===== src/rtl/sram_bank_arbiter.sv =====
// sram_bank_arbiter: routes two requesters onto a bank of dual-port SRAM macros.
// Conflicts are resolved round-robin; everything else is granted in the same cycle.
module sram_bank_arbiter #(
    parameter int NUM_BANKS       = 4,
    parameter int BANK_ADDR_WIDTH = 9,
    parameter int DATA_WIDTH      = 32,
    parameter int NUM_WMASKS      = 4,
    parameter bit INTERLEAVED     = 1'b0,
    parameter int ADDR_WIDTH      = BANK_ADDR_WIDTH + $clog2(NUM_BANKS)
) (
    input  logic                                  clk_i,
    input  logic                                  rst_ni,
    input  logic                                  a_req_i,
    output logic                                  a_gnt_o,
    input  logic [ADDR_WIDTH-1:0]                 a_addr_i,
    input  logic                                  a_we_i,
    input  logic [NUM_WMASKS-1:0]                 a_be_i,
    input  logic [DATA_WIDTH-1:0]                 a_wdata_i,
    output logic                                  a_rvalid_o,
    output logic [DATA_WIDTH-1:0]                 a_rdata_o,
    input  logic                                  b_req_i,
    output logic                                  b_gnt_o,
    input  logic [ADDR_WIDTH-1:0]                 b_addr_i,
    input  logic                                  b_we_i,
    input  logic [NUM_WMASKS-1:0]                 b_be_i,
    input  logic [DATA_WIDTH-1:0]                 b_wdata_i,
    output logic                                  b_rvalid_o,
    output logic [DATA_WIDTH-1:0]                 b_rdata_o,
    output logic [NUM_BANKS-1:0]                  sram_clk0_o,
    output logic [NUM_BANKS-1:0]                  sram_clk1_o,
    output logic [NUM_BANKS-1:0]                  sram_csb0_o,
    output logic [NUM_BANKS-1:0]                  sram_web0_o,
    output logic [NUM_BANKS*NUM_WMASKS-1:0]       sram_wmask0_o,
    output logic [NUM_BANKS*BANK_ADDR_WIDTH-1:0]  sram_addr0_o,
    output logic [NUM_BANKS*DATA_WIDTH-1:0]       sram_din0_o,
    input  logic [NUM_BANKS*DATA_WIDTH-1:0]       sram_dout0_i,
    output logic [NUM_BANKS-1:0]                  sram_csb1_o,
    output logic [NUM_BANKS*BANK_ADDR_WIDTH-1:0]  sram_addr1_o,
    input  logic [NUM_BANKS*DATA_WIDTH-1:0]       sram_dout1_i
);
    localparam int BW = $clog2(NUM_BANKS);

    logic [BW-1:0]              a_bank, b_bank, a_bank_q, b_bank_q;
    logic [BANK_ADDR_WIDTH-1:0] a_row, b_row;
    logic                       conflict, prio, a_we_q, b_we_q;

    if (INTERLEAVED) begin : g_lsb
        assign a_bank = a_addr_i[BW-1:0];
        assign b_bank = b_addr_i[BW-1:0];
        assign a_row  = a_addr_i[ADDR_WIDTH-1:BW];
        assign b_row  = b_addr_i[ADDR_WIDTH-1:BW];
    end else begin : g_msb
        assign a_bank = a_addr_i[ADDR_WIDTH-1 -: BW];
        assign b_bank = b_addr_i[ADDR_WIDTH-1 -: BW];
        assign a_row  = a_addr_i[BANK_ADDR_WIDTH-1:0];
        assign b_row  = b_addr_i[BANK_ADDR_WIDTH-1:0];
    end

    // B reads live on port 1, so only port-0 sharing or a same-word read-during-write collide
    assign conflict = a_req_i && b_req_i && a_bank == b_bank &&
                      (b_we_i || (a_we_i && a_row == b_row));
    assign a_gnt_o  = a_req_i && (!conflict || !prio);
    assign b_gnt_o  = b_req_i && (!conflict || prio);

    assign sram_clk0_o = {NUM_BANKS{clk_i}};
    assign sram_clk1_o = {NUM_BANKS{clk_i}};

    always_comb begin
        sram_csb0_o   = '1;
        sram_web0_o   = '1;
        sram_wmask0_o = '0;
        sram_addr0_o  = '0;
        sram_din0_o   = '0;
        sram_csb1_o   = '1;
        sram_addr1_o  = '0;
        for (int k = 0; k < NUM_BANKS; k++) begin
            if (a_gnt_o && a_bank == BW'(k)) begin
                sram_csb0_o[k]                                        = 1'b0;
                sram_web0_o[k]                                        = !a_we_i;
                sram_wmask0_o[k*NUM_WMASKS +: NUM_WMASKS]             = a_be_i;
                sram_addr0_o[k*BANK_ADDR_WIDTH +: BANK_ADDR_WIDTH]    = a_row;
                sram_din0_o[k*DATA_WIDTH +: DATA_WIDTH]               = a_wdata_i;
            end else if (b_gnt_o && b_we_i && b_bank == BW'(k)) begin
                sram_csb0_o[k]                                        = 1'b0;
                sram_web0_o[k]                                        = 1'b0;
                sram_wmask0_o[k*NUM_WMASKS +: NUM_WMASKS]             = b_be_i;
                sram_addr0_o[k*BANK_ADDR_WIDTH +: BANK_ADDR_WIDTH]    = b_row;
                sram_din0_o[k*DATA_WIDTH +: DATA_WIDTH]               = b_wdata_i;
            end
            if (b_gnt_o && !b_we_i && b_bank == BW'(k)) begin
                sram_csb1_o[k]                                        = 1'b0;
                sram_addr1_o[k*BANK_ADDR_WIDTH +: BANK_ADDR_WIDTH]    = b_row;
            end
        end
    end

    always_ff @(posedge clk_i or negedge rst_ni) begin
        if (!rst_ni) begin
            prio       <= 1'b0;
            a_rvalid_o <= 1'b0;
            b_rvalid_o <= 1'b0;
            a_bank_q   <= '0;
            b_bank_q   <= '0;
            a_we_q     <= 1'b0;
            b_we_q     <= 1'b0;
        end else begin
            prio       <= conflict ? !prio : prio;
            a_rvalid_o <= a_gnt_o;
            b_rvalid_o <= b_gnt_o;
            a_bank_q   <= a_bank;
            b_bank_q   <= b_bank;
            a_we_q     <= a_we_i;
            b_we_q     <= b_we_i;
        end
    end

    // B's port is implied by its registered write flag: reads came from port 1
    assign a_rdata_o = (a_rvalid_o && !a_we_q) ? sram_dout0_i[a_bank_q*DATA_WIDTH +: DATA_WIDTH] : '0;
    assign b_rdata_o = (b_rvalid_o && !b_we_q) ? sram_dout1_i[b_bank_q*DATA_WIDTH +: DATA_WIDTH] : '0;
endmodule


===== config.mk =====
export PLATFORM = ihp-sg13g2
export DESIGN_NAME = sram_bank_arbiter
export DESIGN_NICKNAME = d
export VERILOG_FILES = /design/src/rtl/sram_bank_arbiter.sv
export SDC_FILE = /design/constraint.sdc
export NUM_CORES = 1
export LEC_CHECK = 0
export ABC_AREA = 1
export BUFFER_PORTS_ARGS = -buffer_cell sg13g2_buf_4
export CAP_MARGIN = 20
export CORE_AREA = 18 18 205 208
export DETAILED_ROUTE_END_ITERATION = 6
export DIE_AREA = 0 0 223 226
export PLACE_DENSITY = 0.83
export SLEW_MARGIN = 40
export SYNTH_ARGS = -nofsm -noshare
export SYNTH_HDL_FRONTEND = slang
export SYNTH_SLANG_ARGS = --single-unit

===== constraint.sdc =====
create_clock -name clk_i -period 1.25 [get_ports clk_i]
set_clock_uncertainty 0.15 [all_clocks]
set_input_delay 0 -clock clk_i [delete_from_list [all_inputs] [get_ports clk_i]]
set_output_delay 0 -clock clk_i [all_outputs]
set_load 0.01 [all_outputs]

After elaboration in Yosys (flattened, before gate mapping)
Cells that the tools add are included.

Equality and inequality tests: 8. Shift-type cells: 2. Muxes and demuxes: 46. Reductions and logical operators: 33.

Operator list (number): $mux 32 (10); $shiftx 128x8->32 (2); $mux 9 (12); $mux 4 (8); $logic_and 1x1->1 (22); $mux 1 (16); $eq 9x9->1 (1); $eq 2x2->1 const B (4); $logic_not 1->1 (6); $eq 2x1->1 const B (2); $logic_not 2->1 (2); $logic_or 1x1->1 (3); $eq 2x2->1 (1).

Bits in registers: 9. Input bits: 356. Output and inout port bits: 304. Word-level logic and storage cells: 96.

Longest topological paths before layout
Gate-level depths: netlist of run 1.

Depth in word-level cells: 11. Gate-level depth with buffers: 15. Gate-level depth less buffers: 12.

==> impl_results.md, run 1 <==
* Area grow syn2layout at 98.0%
* Switching share of power at between 30 and 40%
* Fmax at 625 MHz
* Yosys cell types at 26
* Routability cong. at 0.647
* Mean Syn Cell Area at about 10 um^2
* Ant. Diodes at 0
* Setup TNS at -61.76 ns
* CTS tree: built
* Port Buf Inserts at 659
* Vias/cell at between 5 and 6
* FILL cells at between 1500 and 2000
* RSZ-0062 raised after global routing: true
* Compound-cell area share of the yosys netlist at ~14%
* Final ANT Viol Nets at 0
* Pint at between 2 and 3 mW
* Area of the multi-input gates at about 10000 um^2
* Hold Violations, Final at 0
* Initial antenna violation count at 0
* Routed WL at just under 70000 um
* First-pass GRT wire length at roughly 90000 um
* Clock slew at reported path FFs at about 0.030 ns
* Vias in the first global route at between 10000 and 15000
* Failing checks: negative setup slack
* Main combinational cell family by area after synthesis: simple AND/OR/NAND/NOR gates
* Register area at 445 um^2
* Commonest non-fill, non-tap cell in the layout: buf_4
* Reg power frac at 10.3%
* Wirelength per Cell at approximately 33 um
* Total global routing overflow at 0
* Req. time, crit path at about 1.1 ns
* # rows at 50
* Sw power at roughly 1.5 mW
* VDD IR max at approximately 4.7 mV
* Slew @ Worst Pin at 0.258 ns
* Crit path capture type: output pin
* Top Ports at 660
* Synthesized flop and latch total at 9
* Logic pwr share at approximately two thirds
* Syn Std Cell Area at between 10000 and 15000 um^2
* Min Hold Slack at between 0.03 and 0.04 ns
* Minimum clock period at ~1.6 ns
* Vias at 11600
* Die Area at 50400 um^2
* Worst-skew pair later-pin latency at approximately 0.14 ns
* H-Tree Depth at 2
* DRC viols at 0
* Max Slew Vio Count at 0
* Total GRT Usage at 15.5%
* Hold Crit Class: primary input to flop
* XOR/XNOR share of the synthesized area at 0.223%
* Synthesized-area fraction occupied by and/or/nand/nor cells at slightly above 60%
* Nets at around 2400
* Max cap viols at 0
* Status: finished, violations left
* Prevailing post-synth register cell: dfrbpq_1
* Layout cell share with drive strength beyond 1 at between 60 and 70%
* Non-Filler Instances at a little over 2000
* Initial Utilization at between 30% and 40%
* Largest net degree at the start of global routing at 9
* Crit path max fanout at 5
* CTS Root Cell: buf_8
* WP data arrival at between 1 and 1.5 ns
* Clock share of power at approximately 22%
* Post-Synthesis Cells at 1246
* Relative slew slack at around 90%
* Tcrit/Tclk final at 128%
* Die Width at around 220 um
* Final Setup Violations at 230
* Synth Warn # at 1
* Critical path type: primary input to output pin
* Core area at roughly 35000 um^2
* Worst Setup Start Kind: primary input
* Starting DRT DRC Count at just over 1000
* Sequential fraction of the synthesis area at about 3.4%
* Total placed cells including tap cells at approximately 2000
* Total CTS buffers at 5
* Final WS setup at -0.350 ns
* CTS Buffer Depth at 2
* DP HPWL at roughly 55000 um
* # Taps at 0
* Die height at approximately 230 um
* Leak at 966 nW
* Syn nets at between 1500 and 2000
* Most frequent cells in the layout: 643 x buf_4, 486 x nand2_2, 131 x nand2b_1
* Drt first pass iters at 4
* Pwr dens at approximately 160 nW/um^2
* Pins over their fanout limit at 0
* Mux cell area share after synthesis at 0%
==> sequential cells by signal, indices dropped and copies added, names as in the netlist <==
name and count:
a_bank_q 2, a_we_q 1, b_bank_q 2, b_we_q 1, prio 1, a_rvalid_o 1
b_rvalid_o 1
==> cell usage after synthesis (22+ instances only) <==
library cell  count  area [um^2]
buf_8            26          613
nor2_1           26          189
nand3_1          73          662
a21oi_1         129         1170
nand2b_1        131         1190
o21ai_1          67          608
inv_1            78          425
nand2_1         129          936
nand2_2         423         4600
nor3_1           22          200
buf_1            58          421
buf_16           22          998
==> worst paths after layout <==
path	cells after the start	to	from	slack, ns
worst max register to register	6	a_rvalid_o	prio	0.22
worst min register to register	3	prio	prio	0.24
worst max-delay path	16	sram_wmask0_o[11]	a_addr_i[0]	-0.35
worst min-delay path	5	prio	a_req_i	0.03
min in group asynchronous	2	b_rvalid_o	rst_ni	0.32
max in group asynchronous	3	a_bank_q[0]	rst_ni	0.34
==> timing repair <==
action	in CTS	in global routing
resized for setup	74	221
endpoints found under the hold margin	9	0
setup buffers	14	26
setup endpoints to repair	263	295
hold buffers	9	0
pin swaps	30	43
==> worst max-delay path: stages <==
cell	delay, ns
buf_8	0.06
nand2b_1	0.08
nand3_1	0.14
nor2_2	0.09
nand3_1	0.17
nand2_2	0.08
nand3_1	0.13
nand3_1	0.09
buf_2	0.11
nor2_2	0.05
buf_8	0.09
buf_4	0.09
buf_2	0.08
nand2_1	0.05
nand2_2	0.06
buf_8	0.08
==> layer usage <==
| metal | global-route usage (%) | vias to the layer above | wire, um |
|---|---|---|---|
| Metal5 | 0.105 | - | 161 |
| Metal4 | 0.991 | 10 | 5050 |
| Metal3 | 25.5 | 605 | 30500 |
| Metal2 | 36.4 | 5494 | 32200 |
| Metal1 | - | 5522 | - |
==> area by class of cell <==
| type | count | share of cell area, % |
|---|---|---|
| clock buffer | 15 | 0.991 |
| inverter | 87 | 2.12 |
| multi-input combinational | 1033 | 40.2 |
| sequential | 9 | 1.72 |
| timing repair buffer | 921 | 54.9 |
==> per-stage QoR <==
step	instance area, um^2	power [mW]	util [%]	setup slack (ns)
after global routing	25800	4.25	73.2	-0.461
after CTS	24100	3.78	68.2	-0.193
after detailed placement	23000	3.12	65.2	-0.265
final	25800	4.08	73.2	-0.350
after global placement	23000	3.08	65.2	-0.239
after floorplan	13000	1.56	-	0.139
==> power by group through the flow <==
stage               clock (mW)  combinational, mW  sequential [mW]
floorplan                0.168              0.973            0.418
global placement         0.325               2.34            0.419
detailed placement       0.325               2.38            0.419
CTS                      0.864               2.50            0.418
global route             0.910               2.92            0.421
finish                   0.891               2.77            0.420
==> cell families (layout without fill, tap and decap cells) <==
group,after synthesis,count (layout)
and+or+nand+nor,833,833
buffers and inverters,204,1023
AOI/OAI and AO/OA,198,198
DFF,9,9
xor gates and xnor gates,2,2
Power figures use the tool's default switching activity.
==> inputs of run 2 (changes only) <==
- ABC_AREA: 1 -> not set
- CORE_AREA: 18 18 205 208 -> 18 18 207 210
- DIE_AREA: 0 0 223 226 -> 0 0 225 228
- PLACE_DENSITY: 0.83 -> 0.71
==> impl_results.md, run 2 <==
* Top cell type by total area after synthesis: mux4_1
* Grt Metal2 use at approximately 37%
* Initial antenna violation count at 0
* Clock slew at reported path FFs at 0.02 ns
* Commonest non-fill, non-tap cell in the layout: buf_4
* Worst Setup Start Kind: primary input
* Syn Std Cell Area at 9660 um^2
* Crit-path cells: buf_8 > xnor2_1 > nand4_1 > buf_4 > or4_1 > buf_1 > nand3_1 > buf_8 > buf_8 > o21ai_1 > buf_4
* # Taps at 0
* Hold Crit Class: primary input to flop
* Largest regs: a_bank_q: 2 flops, b_bank_q: 2 flops
* Post-synth top area share at between 20% and 30%
* Vias in the first global route at 8954
* Total CTS buffers at 5
* CTS Root Cell: buf_8
* Minimum clock period at about 1.5 ns
* Prevailing post-synth register cell: dfrbpq_1
* Hold path start: b_req_i
* Crit-path leading delay family: buffers and inverters
* Tcrit/Tclk final at 120%
* Die Width at approximately 230 um
* Max Slew Vio Count at 0
* Crit path buf inv count at 6
* Min Hold Slack at between 0.02 and 0.03 ns
* Pwr dens at 182 nW/um^2
* Worst-skew pair later-pin latency at ~0.14 ns
* Crit path from: a_addr_i[5]
* Starting DRT DRC Count at about 730
* Metal3 Track Usage GR at between 20% and 30%
* Reg power frac at roughly 11%
* Pint at approximately 2.7 mW
* Synthesized flop and latch total at 9
* Final Cell Area at between 20000 and 25000 um^2
* Wirelength per Cell at slightly below 40 um
* Synth top area cells: mux4_1 25%, o21ai_1 17%, nand3_1 13%
* Pins over their fanout limit at 0
* Crit path max fanout at 8
* Area grow syn2layout at 129%
* Worst r2r src: prio
* Slowest stage delay, CP at ~0.25 ns
* Die height at ~230 um
* Routed WL at a little over 60000 um
* Relative slew slack at between 80% and 90%
* GR Util Metal4 at less than 1%
* Drt first pass iters at 4
* Max cap viols at 0
* Setup TNS at -42.60 ns
* Vias/cell at just under 6
* DRC viols at 0
* Yosys cell types at 29
* Top post-synthesis cells by count: 182 x o21ai_1, 140 x nand3_1, 102 x nand2_1
* Total global routing overflow at 0
* Port Buf Inserts at ~660
* Largest net degree at the start of global routing at 9
* RSZ-0062 raised after global routing: true
* Top Ports at 660
* Logic pwr share at approximately 68%
* Nets at 1921
* Top Usage Layer GRT: Metal2
* Post-Synthesis Cells at approximately 780
* Count leader, synth: o21ai_1
* Fmax at ~660 MHz
* CTS tree: built
* CTS Buffer Depth at 2
* WP data arrival at roughly 1.4 ns
* Routability cong. at just over 0.7
* # rows at 50
* Total placed cells including tap cells at roughly 1500
* Req. time, crit path at between 1 and 1.5 ns
* CP max-delay cell: nand4_1
* Die Area at just over 50000 um^2
* Ant. Diodes at 0
* Slew @ Worst Pin at 0.286 ns
* Vias at about 9300
* Sequential fraction of the synthesis area at under 10%
* Final Setup Violations at ~230
* DP HPWL at between 50000 and 60000 um
* Setup slack at placement at -0.384 ns
* Total GRT Usage at approximately 15%
* Core area at between 30000 and 40000 um^2
* Placed Instance Area at just over 20000 um^2
* Most frequent CP cell: buf_8
* Sw power at around 1.4 mW
* H-Tree Depth at 2
* Mean Syn Cell Area at 12.4 um^2
* VDD IR max at between 5 and 6 mV
* Failing checks: negative setup slack
* Critical path type: primary input to output pin
* Crit path capture type: output pin
* Non-Filler Instances at roughly 1600
* Hold Violations, Final at 0
* Final WS setup at -0.255 ns
* Most frequent cells in the layout: 657 x buf_4, 182 x o21ai_1, 140 x nand3_1
* First-pass GRT wire length at approximately 82000 um
* Initial Utilization at 27.1%
* Final ANT Viol Nets at 0
* Clock share of power at a little over a fifth
* Syn nets at around 1100
* Switching share of power at about a third
* Leak at around 1100 nW
* Layout cell share with drive strength beyond 1 at between 50% and 60%
* Synth Warn # at 1
* Status: finished, violations left
==> run 2: per-stage QoR <==
stage                     util [%]  total power, mW
final                         61.9             4.02
after detailed placement      56.8             3.21
after CTS                     60.2             3.89
after global routing          61.9             4.19
after floorplan                  -             1.60
after global placement        56.8             3.18
==> run 2: power groups by stage <==
stage                     Combinational (mW)  Sequential [mW]  Clock [mW]
after floorplan                         1.00            0.426       0.168
after CTS                               2.60            0.452       0.838
after global placement                  2.41            0.452       0.325
after detailed placement                2.44            0.450       0.325
after global routing                    2.85            0.454       0.880
final                                   2.71            0.450       0.854
==> run 2: area by class of cell <==
cell class / instances / area [um^2]
multi-input cells: 652 / 7880
repair buffers: 888 / 13500
flip-flops and latches: 9 / 445
clock buffers: 15 / 256
inverters: 1 / 7.26
fillers: 1875 / 13600
==> run 2: tightest hold or removal path: stages <==
cell and delay [ns]:
buf_4 0.06, buf_1 0.11, and2_1 0.10
==> run 2: timing repair <==
| action | in CTS | in global routing |
|---|---|---|
| hold buffers | 7 | 0 |
| gates cloned | 0 | 0 |
| setup endpoints to repair | 236 | 287 |
| resized for setup | 72 | 85 |
| pin swaps | 61 | 22 |
| hold endpoints to repair | 12 | 0 |
| setup buffers | 29 | 15 |
==> run 2: final timing paths <==
path / depth (start not counted) / slack (ns) / end
worst max-delay path: 11 / -0.25 / sram_din0_o[115]
worst min-delay path: 3 / 0.03 / b_rvalid_o
worst max register to register: 5 / 0.16 / a_rvalid_o
worst min register to register: 2 / 0.24 / prio
max in group asynchronous: 3 / 0.45 / b_rvalid_o
min in group asynchronous: 2 / 0.30 / prio
==> run 2: cells by family after synthesis <==
family / synth area share, %
AND/OR/NAND/NOR: 35.0
AO/OA/AOI/OAI: 18.0
buffers and inverters: 15.5
multiplexers: 25.3
XOR/XNOR: 1.80
flip-flops: 4.57
==> run 2: layer usage <==
metal,wire [um],up-vias
Metal5,121,-
Metal4,2770,6
Metal3,27800,382
Metal2,30000,4453
Metal1,-,4453
==> inputs of run 3 (changes only) <==
- CORE_AREA: 18 18 207 210 -> 18 18 206 209
- DIE_AREA: 0 0 225 228 -> 0 0 224 227
- PLACE_DENSITY: 0.71 -> 0.72
==> impl_results.md, run 3 (synthesized netlist as in run 2, its figures left out) <==
* Status: finished, violations left
* Failing checks: negative setup slack
* WP data arrival at 1.27 ns
* Die height at approximately 230 um
* Minimum clock period at between 1 and 1.5 ns
* Largest regs: a_bank_q: 2 flops, b_bank_q: 2 flops
* CP max-delay cell: or4_1
* Final Setup Violations at around 230
* Total GRT Usage at between 10% and 20%
* Final ANT Viol Nets at 0
* Min Hold Slack at approximately 0.069 ns
* Worst Setup Start Kind: primary input
* Worst r2r src: prio
* Tcrit/Tclk final at 114%
* H-Tree Depth at 2
* # Taps at 0
* Core area at 35500 um^2
* R2R depth at 5
* Slowest stage delay, CP at 0.18 ns
* Crit path buf inv count at 6
* Die Area at slightly above 50000 um^2
* Initial antenna violation count at 0
* Critical path type: primary input to output pin
* Layout cell share with drive strength beyond 1 at a little over half
* Sw power at between 1 and 1.5 mW
* Vias/cell at around 6
* CTS Buffer Depth at 2
* CTS tree: built
* Routed WL at approximately 60000 um
* Hold path start: clk_i
* Hold EP: sram_clk0_o[3]
* Commonest non-fill, non-tap cell in the layout: buf_4
* Crit path max fanout at 8
* Nets at between 1500 and 2000
* Largest net degree at the start of global routing at 9
* Relative slew slack at between 90% and 100%
* Hold Violations, Final at 0
* VDD IR max at approximately 5.7 mV
* Pint at approximately 2.7 mW
* Clock share of power at a little over a fifth
* Setup slack at placement at -0.225 ns
* Crit path capture type: output pin
* Min-Delay Path Depth at 3
* Top Ports at 660
* First-pass GRT wire length at 82600 um
* FILL cells at around 1900
* Pwr dens at 182 nW/um^2
* Design Power at 4.00 mW
* Port Buf Inserts at 659
* FF-to-FF End: a_rvalid_o
* Initial Utilization at 27.2%
* Logic pwr share at 67.2%
* Max cap viols at 0
* Crit-path leading delay family: buffers and inverters
* Most frequent CP cell: buf_8
* Ant. Diodes at 0
* Area grow syn2layout at 127%
* DRC viols at 0
* Max Slew Vio Count at 0
* Reg power frac at 11.2%
* Most frequent cells in the layout: 656 x buf_4, 182 x o21ai_1, 140 x nand3_1
* CTS Root Cell: buf_8
* RSZ-0062 raised after global routing: true
* Leak at 1120 nW
* Req. time, crit path at around 1.1 ns
* R2R setup slack at 0.14 ns
* Register area at 445 um^2
* Crit-path cells: buf_8 > xnor2_1 > nand4_1 > buf_2 > buf_1 > nor4_2 > or4_1 > buf_8 > buf_16 > o21ai_1 > buf_4
* Total CTS buffers at 5
* Total global routing overflow at 0
* Area of the multi-input gates at between 7000 and 8000 um^2
* Die Width at 224 um
* Final WS setup at -0.169 ns
* Wirelength per Cell at around 38 um
* Routability cong. at 0.701
* Pins over their fanout limit at 0
* Vias in the first global route at about 9100
* Vias at 9253
* # rows at 50
* Fmax at ~700 MHz
* Switching share of power at about 34%
* Hold Crit Class: clock port to output pin
* Slew @ Worst Pin at around 0.24 ns
* Worst-skew pair later-pin latency at roughly 0.14 ns
* Starting DRT DRC Count at 873
* Drt first pass iters at 4
* DP HPWL at 53500 um
-- run 3: timing repair --
action                                  4_1_cts  5_1_grt
hold buffers                                  6        1
setup buffers                                20       12
resized for setup                            72       58
endpoints found under the setup margin      237      289
hold endpoints to repair                     10        1
pin swaps                                    74       29
-- run 3: worst min-delay path, stage by stage --
cell and delay (ns):
buf_8 0.06, buf_8 0.07, buf_4 0.08
-- run 3: area by class of cell --
type	count	share of cell area [%]
Clock buffer	15	1.17
Inverter	1	0.0497
Multi-Input combinational cell	652	35.9
Sequential cell	9	2.03
Timing Repair Buffer	889	60.8
-- run 3: per-stage QoR --
stage / instances / cell area, um^2 / util, % / TNS, ns
after floorplan: 778 / 9660 / - / 0
after global placement: 1525 / 20300 / 57.1 / -25.85
after detailed placement: 1526 / 20300 / 57.1 / -35.57
after CTS: 1557 / 21400 / 60.2 / -20.46
after global routing: 1566 / 21900 / 61.8 / -45.94
final: 1566 / 21900 / 61.8 / -22.02
-- run 3: how the worst max path moves through the flow --
stage | depth (start not counted) | from | end | slack (ns)
2_1_floorplan | 4 | a_bank_q[0] | a_rdata_o[10] | 0.05
3_3_place_gp | 9 | a_addr_i[0] | sram_din0_o[95] | -0.17
3_5_place_dp | 9 | a_addr_i[0] | sram_din0_o[69] | -0.22
4_1_cts | 7 | prio | sram_addr1_o[0] | -0.13
5_1_grt | 11 | a_addr_i[4] | sram_din0_o[19] | -0.27
6_report | 11 | a_addr_i[4] | sram_din0_o[19] | -0.17
-- run 3: power groups by stage --
stage,logic (mW),clock network (mW),registers (mW)
after floorplan,1.00,0.168,0.426
after global placement,2.41,0.325,0.442
after detailed placement,2.44,0.325,0.442
after CTS,2.58,0.852,0.444
after global routing,2.83,0.900,0.453
final,2.68,0.864,0.448
-- run 3: routing by layer --
layer | routed length [um] | up-vias | global-route usage [%]
Metal1 | - | 4460 | -
Metal4 | 2550 | 8 | 0.426
Metal2 | 29100 | 4402 | 35.7
Metal3 | 28000 | 383 | 24.6
Metal5 | 60 | - | 0
